$ cat src/rtl/timer_pkg.sv
// Shared definitions for the second-based timing blocks (stopwatch and countdown timer):
// the control state encoding and the default timing/width constants.
package timer_pkg;

    typedef enum logic [1:0] {
        IDLE   = 2'd0,
        RUN    = 2'd1,
        PAUSED = 2'd2
    } timer_state_t;

    localparam int TICKS_PER_SEC_DEFAULT = 5;
    localparam int WIDTH_DEFAULT         = 16;

endpackage

$ cat src/rtl/sec_prescaler.sv
// Divides the system clock down to one-second strobes. The count advances while
// enabled, is held while disabled, and is forced to zero by clr. The sec_tick
// output is high in the cycle whose closing edge wraps the count, so a consumer
// registering on that same edge sees the second boundary with no extra latency.
module sec_prescaler
    import timer_pkg::*;
#(
    parameter int TICKS_PER_SEC = TICKS_PER_SEC_DEFAULT
) (
    input  logic clk,
    input  logic rst,
    input  logic en,
    input  logic clr,
    output logic sec_tick
);

    localparam int              PW   = $clog2(TICKS_PER_SEC);
    localparam logic [PW-1:0]   LAST = PW'(TICKS_PER_SEC - 1);

    logic [PW-1:0] count;

    assign sec_tick = en && !clr && (count == LAST);

    // Sub-second counter: clear wins, otherwise count 0..TICKS_PER_SEC-1 while enabled
    always_ff @(posedge clk or posedge rst) begin
        if (rst) begin
            count <= '0;
        end else if (clr) begin
            count <= '0;
        end else if (en) begin
            if (count == LAST) begin
                count <= '0;
            end else begin
                count <= count + PW'(1);
            end
        end
    end

endmodule

$ cat src/rtl/stopwatch_sec.sv
// Count-up elapsed-seconds stopwatch with start/stop/clear control, saturating
// count with sticky overflow, and optional lap capture.
// Build option: define STOPWATCH_LAP_EN to build the lap capture register;
// without it lap is ignored and lap_time/lap_valid are tied to zero.
module stopwatch_sec
    import timer_pkg::*;
#(
    parameter int TICKS_PER_SEC = TICKS_PER_SEC_DEFAULT,
    parameter int WIDTH         = WIDTH_DEFAULT
) (
    input  logic             clk,
    input  logic             rst,
    input  logic             start,
    input  logic             stop,
    input  logic             clear,
    input  logic             lap,
    output logic [WIDTH-1:0] elapsed,
    output logic [WIDTH-1:0] lap_time,
    output logic             lap_valid,
    output logic             running,
    output logic             overflow
);

    localparam logic [WIDTH-1:0] MAX_COUNT = '1;

    timer_state_t state;
    timer_state_t state_next;
    logic         presc_en;
    logic         presc_clr;
    logic         sec_tick;

    // The prescaler only moves in RUN; it is zeroed by clear and on a fresh start
    // from IDLE, but a resume from PAUSED keeps the preserved fraction.
    assign presc_en  = (state == RUN);
    assign presc_clr = clear || ((state == IDLE) && start);

    sec_prescaler #(
        .TICKS_PER_SEC(TICKS_PER_SEC)
    ) u_prescaler (
        .clk      (clk),
        .rst      (rst),
        .en       (presc_en),
        .clr      (presc_clr),
        .sec_tick (sec_tick)
    );

    // Control state register with the registered running flag
    always_ff @(posedge clk or posedge rst) begin
        if (rst) begin
            state   <= IDLE;
            running <= 1'b0;
        end else begin
            state   <= state_next;
            running <= (state_next == RUN);
        end
    end

    // Next-state decode: clear beats stop, stop beats start
    always_comb begin
        state_next = state;
        if (clear) begin
            state_next = IDLE;
        end else begin
            case (state)
                IDLE:    if (start) state_next = RUN;
                RUN:     if (stop)  state_next = PAUSED;
                PAUSED:  if (start) state_next = RUN;
                default: state_next = IDLE;
            endcase
        end
    end

    // Elapsed seconds: saturate at all-ones and latch overflow until cleared
    always_ff @(posedge clk or posedge rst) begin
        if (rst) begin
            elapsed  <= '0;
            overflow <= 1'b0;
        end else if (clear) begin
            elapsed  <= '0;
            overflow <= 1'b0;
        end else if (sec_tick) begin
            if (elapsed == MAX_COUNT) begin
                overflow <= 1'b1;
            end else begin
                elapsed <= elapsed + WIDTH'(1);
            end
        end
    end

`ifdef STOPWATCH_LAP_EN
    logic lap_capture;

    assign lap_capture = lap && !clear && ((state == RUN) || (state == PAUSED));

    // Lap register takes the pre-edge elapsed value; lap_time survives a clear
    always_ff @(posedge clk or posedge rst) begin
        if (rst) begin
            lap_time  <= '0;
            lap_valid <= 1'b0;
        end else begin
            lap_valid <= lap_capture;
            if (lap_capture) begin
                lap_time <= elapsed;
            end
        end
    end
`else
    logic unused_lap;

    assign unused_lap = lap;
    assign lap_time   = '0;
    assign lap_valid  = 1'b0;
`endif

endmodule

$ cat config.mk
export PLATFORM = asap7
export DESIGN_NAME = stopwatch_sec
export DESIGN_NICKNAME = d
export VERILOG_FILES = /design/src/rtl/timer_pkg.sv /design/src/rtl/sec_prescaler.sv /design/src/rtl/stopwatch_sec.sv
export SDC_FILE = /design/constraint.sdc
export NUM_CORES = 1
export LEC_CHECK = 0
export ABC_AREA = 1
export BUFFER_PORTS_ARGS = -buffer_cell BUFx2_ASAP7_75t_R
export CELL_PAD_IN_SITES_DETAIL_PLACEMENT = 2
export CELL_PAD_IN_SITES_GLOBAL_PLACEMENT = 2
export CORE_AREA = 1 1 10 10.2
export CORNER = TC
export DETAILED_ROUTE_END_ITERATION = 12
export DIE_AREA = 0 0 11 11.2
export PLACE_DENSITY_LB_ADDON = 0.1
export SLEW_MARGIN = 10
export SYNTH_ARGS = -nofsm -noshare
export SYNTH_HDL_FRONTEND = slang
export SYNTH_SLANG_ARGS = --single-unit
$ cat constraint.sdc
# times in ps, capacitances in fF
create_clock -name clk -period 270 [get_ports clk]
set_input_delay 13.5 -clock clk [delete_from_list [all_inputs] [get_ports clk]]
set_output_delay 13.5 -clock clk [all_outputs]
set_load 0.5 [all_outputs]
==> metrics.md <==
| Metric | Value |
|---|---|
| Fraction of layout cells with a size suffix above 1 | `29.2%` |
| Unrepaired setup endpoints after global routing | `false` |
| Fill count | `541` |
| GRT Overall Usage | `5.39%` |
| Slowest cell delay on critical path | `75 ps` |
| Drt pass-1 iters | `2` |
| First-pass GRT wire length | `842 µm` |
| Wirelength per Cell | `1.52 µm` |
| CTS Sinks | `22` |
| Hold crit path type | `in -> async` |
| Worst reg2reg endpoint | `elapsed[10]$_DFFE_PP0P_` |
| Max Fclk | `3.89 GHz` |
| Fin crit share | `95.1%` |
| Worst-Skew Late Latency | `49 ps` |
| Worst Setup End Kind | `flip-flop` |
| R2R setup slack | `13 ps` |
| Layout area overhead | `28.0%` |
| Final hold vios | `0` |
| ANT nets after route | `0` |
| Mean Syn Cell Area | `0.123 µm²` |
| Crit path from | `elapsed[0]$_DFFE_PP0P_` |
| Critical Setup Path Class | `reg -> reg` |
| Synthesized area | `24.0 µm²` |
| Max cap viols | `0` |
| Final routed DRC violation total | `0` |
| Worst-margin pin slew | `200 ps` |
| Count of state elements after synthesis | `22` |
| Remaining Overflow, GRT | `0` |
| Worst VDD drop | `1.36 mV` |
| R2r worst-path depth | `8` |
| 1st-iter DRT viols | `27` |
| CTS root buffer | `BUFx2` |
| Initial core utilization | `30.1%` |
| Vias in the first global route | `1,833` |
| Pwr dens | `3900 mW/mm²` |
| Nets@finish | `279` |
| TritonCTS buffer count | `3` |
| Row count | `33` |
| Non-filler cells, final | `337` |
| Ys Warns | `1` |
| Crit Path Max Fanout | `15` |
| Largest net degree at the start of global routing | `23` |
| Std-Cell Core Area | `79.9 µm²` |
| WP data arrival | `290 ps` |
| Most used cell, CP | `NOR3x1` |
| Die area | `123 µm²` |
| CTS clk-pin slew, worst paths | `39 ps` |
| Chip Width | `11 µm` |
| Final core utilization | `38.5%` |
| Post-Route WL | `512 µm` |
| # resized after CTS | `0` |
| Leakage | `24.3 nW` |
| Seq/Total Area, Yosys | `34.7%` |
| HPWL Detailed | `411 µm` |
| Slew Viols, Final | `0` |
| Reg2reg start | `elapsed[0]$_DFFE_PP0P_` |
| Worst Setup EP | `elapsed[10]$_DFFE_PP0P_` |
| Slew headroom | `37.6%` |
| Gate count after technology mapping | `196` |
| Critical Path Slowest Stage Cell | `DFFASRHQNx1` |
| Distinct cells, synth | `24` |
| Setup-failing EPs final | `0` |
| Critical path required time | `303 ps` |
| Via density | `5.07` |
| Chip Height | `11.2 µm` |
| Worst Hold Slack | `9.84 ps` |
| RD Place Congestion | `0.527` |
| Minimum clock period | `257 ps` |
| Final Skew | `4.15 ps` |
| Status | `completed` |
| # placed instances | `324` |
| I/O Pins | `41` |
| CTS tree | `built` |
| I/O Buffers | `22` |
| Total number of vias | `1,710` |
| CP Cell Sequence | `NOR2x2 > NAND2x2 > BUFx3 > NOR3x1 > AOI21x1 > BUFx6f > NOR3x1 > NOR2x1` |
| H-tree Lvls | `1` |
| CP startpoint kind | `flip-flop` |
| Clock Tree Buf Depth | `2` |
| Number of antenna diodes | `0` |
critical path, delay by kind of cell (launching register included):
kind	cells	cell delay, ps
AOI/OAI and AO/OA	1	18
buffers and inverters	2	52
DFF	1	75
and+or+nand+nor	5	92
cell families after synthesis:
logic type / after synthesis / synth area share (%)
AO/OA/AOI/OAI: 38 / 18.1
XOR/XNOR: 5 / 3.34
buffers and inverters: 54 / 13.2
flip-flops: 22 / 34.7
other: 2 / 0.364
AND/OR/NAND/NOR: 75 / 30.3
power by group:
| part | internal, mW | switching [mW] |
|---|---|---|
| clock network | 0.0117 | 0.0305 |
| registers | 0.0545 | 0.00114 |
| logic | 0.00763 | 0.0144 |
| total | 0.0738 | 0.0460 |
cell usage in the layout (no fill, tap or decap), types with 5 or more instances in the layout:
master       count
AOI21x1         19
BUFx2           32
BUFx3           24
DFFASRHQNx1     22
INVx1           31
NAND2x1         25
NOR2x1          29
OAI21x1         11
TIEHIx1         22
TIELOx1         17
XOR2x2           5
area by class of cell:
| type | count | area [µm²] | share of cell area [%] |
|---|---|---|---|
| clock buffer | 3 | 0.219 | 0.711 |
| tie | 39 | 1.71 | 5.55 |
| multi-input combinational | 118 | 12.4 | 40.4 |
| tap | 66 | 1.92 | 6.26 |
| inverter | 33 | 1.49 | 4.83 |
| sequential | 22 | 8.34 | 27.1 |
| timing repair buffer | 56 | 4.65 | 15.1 |
through the flow:
step | worst slack, ps | power, mW | setup TNS (ps) | area, µm²
CTS | 1.39 | 0.121 | 0 | 30.5
global placement | 3.55 | 0.0781 | 0 | 29.8
floorplan | -3.86 | 0.0763 | -22.9 | 25.6
finish | 13.2 | 0.120 | 0 | 30.8
detailed placement | 1.39 | 0.0781 | 0 | 29.8
global route | 1.70 | 0.126 | 0 | 30.8
Yosys cell counts:
cell type	instances	area, µm²
NAND3x1	3	0.481
BUFx2	19	1.39
TIELOx1	1	0.0437
AND2x2	3	0.262
DFFASRHQNx1	22	8.34
OAI21x1	11	1.28
TIEHIx1	1	0.0437
INVx3	1	0.0729
NOR2x2	2	0.292
NAND2x1	25	2.19
NOR3x1	3	0.481
BUFx6f	2	0.292
OR3x1	3	0.262
OA22x2	1	0.146
OA21x2	2	0.204
AOI21x1	19	2.22
NOR2x1	29	2.54
OA211x2	2	0.233
INVx1	31	1.36
XOR2x2	5	0.802
AND3x1	4	0.350
INVx2	1	0.0583
AO21x1	3	0.262
NAND2x2	3	0.437
per-layer routing:
metal | vias up | part of all wire (%) | wire [µm] | global-route usage (%)
M1 | 697 | - | - | -
M2 | 935 | 43 | 220 | 11.8
M3 | 59 | 48 | 248 | 11.0
M4 | 19 | 4.9 | 25 | 1.46
M5 | 0 | 3.3 | 17 | 1.99
M6 | 0 | 0 | 0 | 0
M7 | - | 0 | 0 | 0
sequential cells by signal (all words and copies together), names as in the netlist:
register and count:
elapsed 16, overflow 1, running 1, state 1
u_prescaler.count 3
worst min-delay path by stage:
stage / end / slack (ps) / depth (start not counted)
3_5_place_dp: state[1]$_DFF_PP0_ / 43 / 3
3_3_place_gp: state[1]$_DFF_PP0_ / 43 / 3
4_1_cts: running$_DFF_PP0_ / 11 / 2
2_1_floorplan: state[1]$_DFF_PP0_ / 23 / 2
5_1_grt: elapsed[10]$_DFFE_PP0P_ / 13 / 2
6_report: elapsed[9]$_DFFE_PP0P_ / 10 / 2
timing repair:
action                                 in CTS  in global routing
setup endpoints to repair                   0                 14
setup buffers                               0                  3
hold buffers                                7                  0
endpoints found under the hold margin       8                  0
Note: power is estimated with default switching activity, not from simulation.
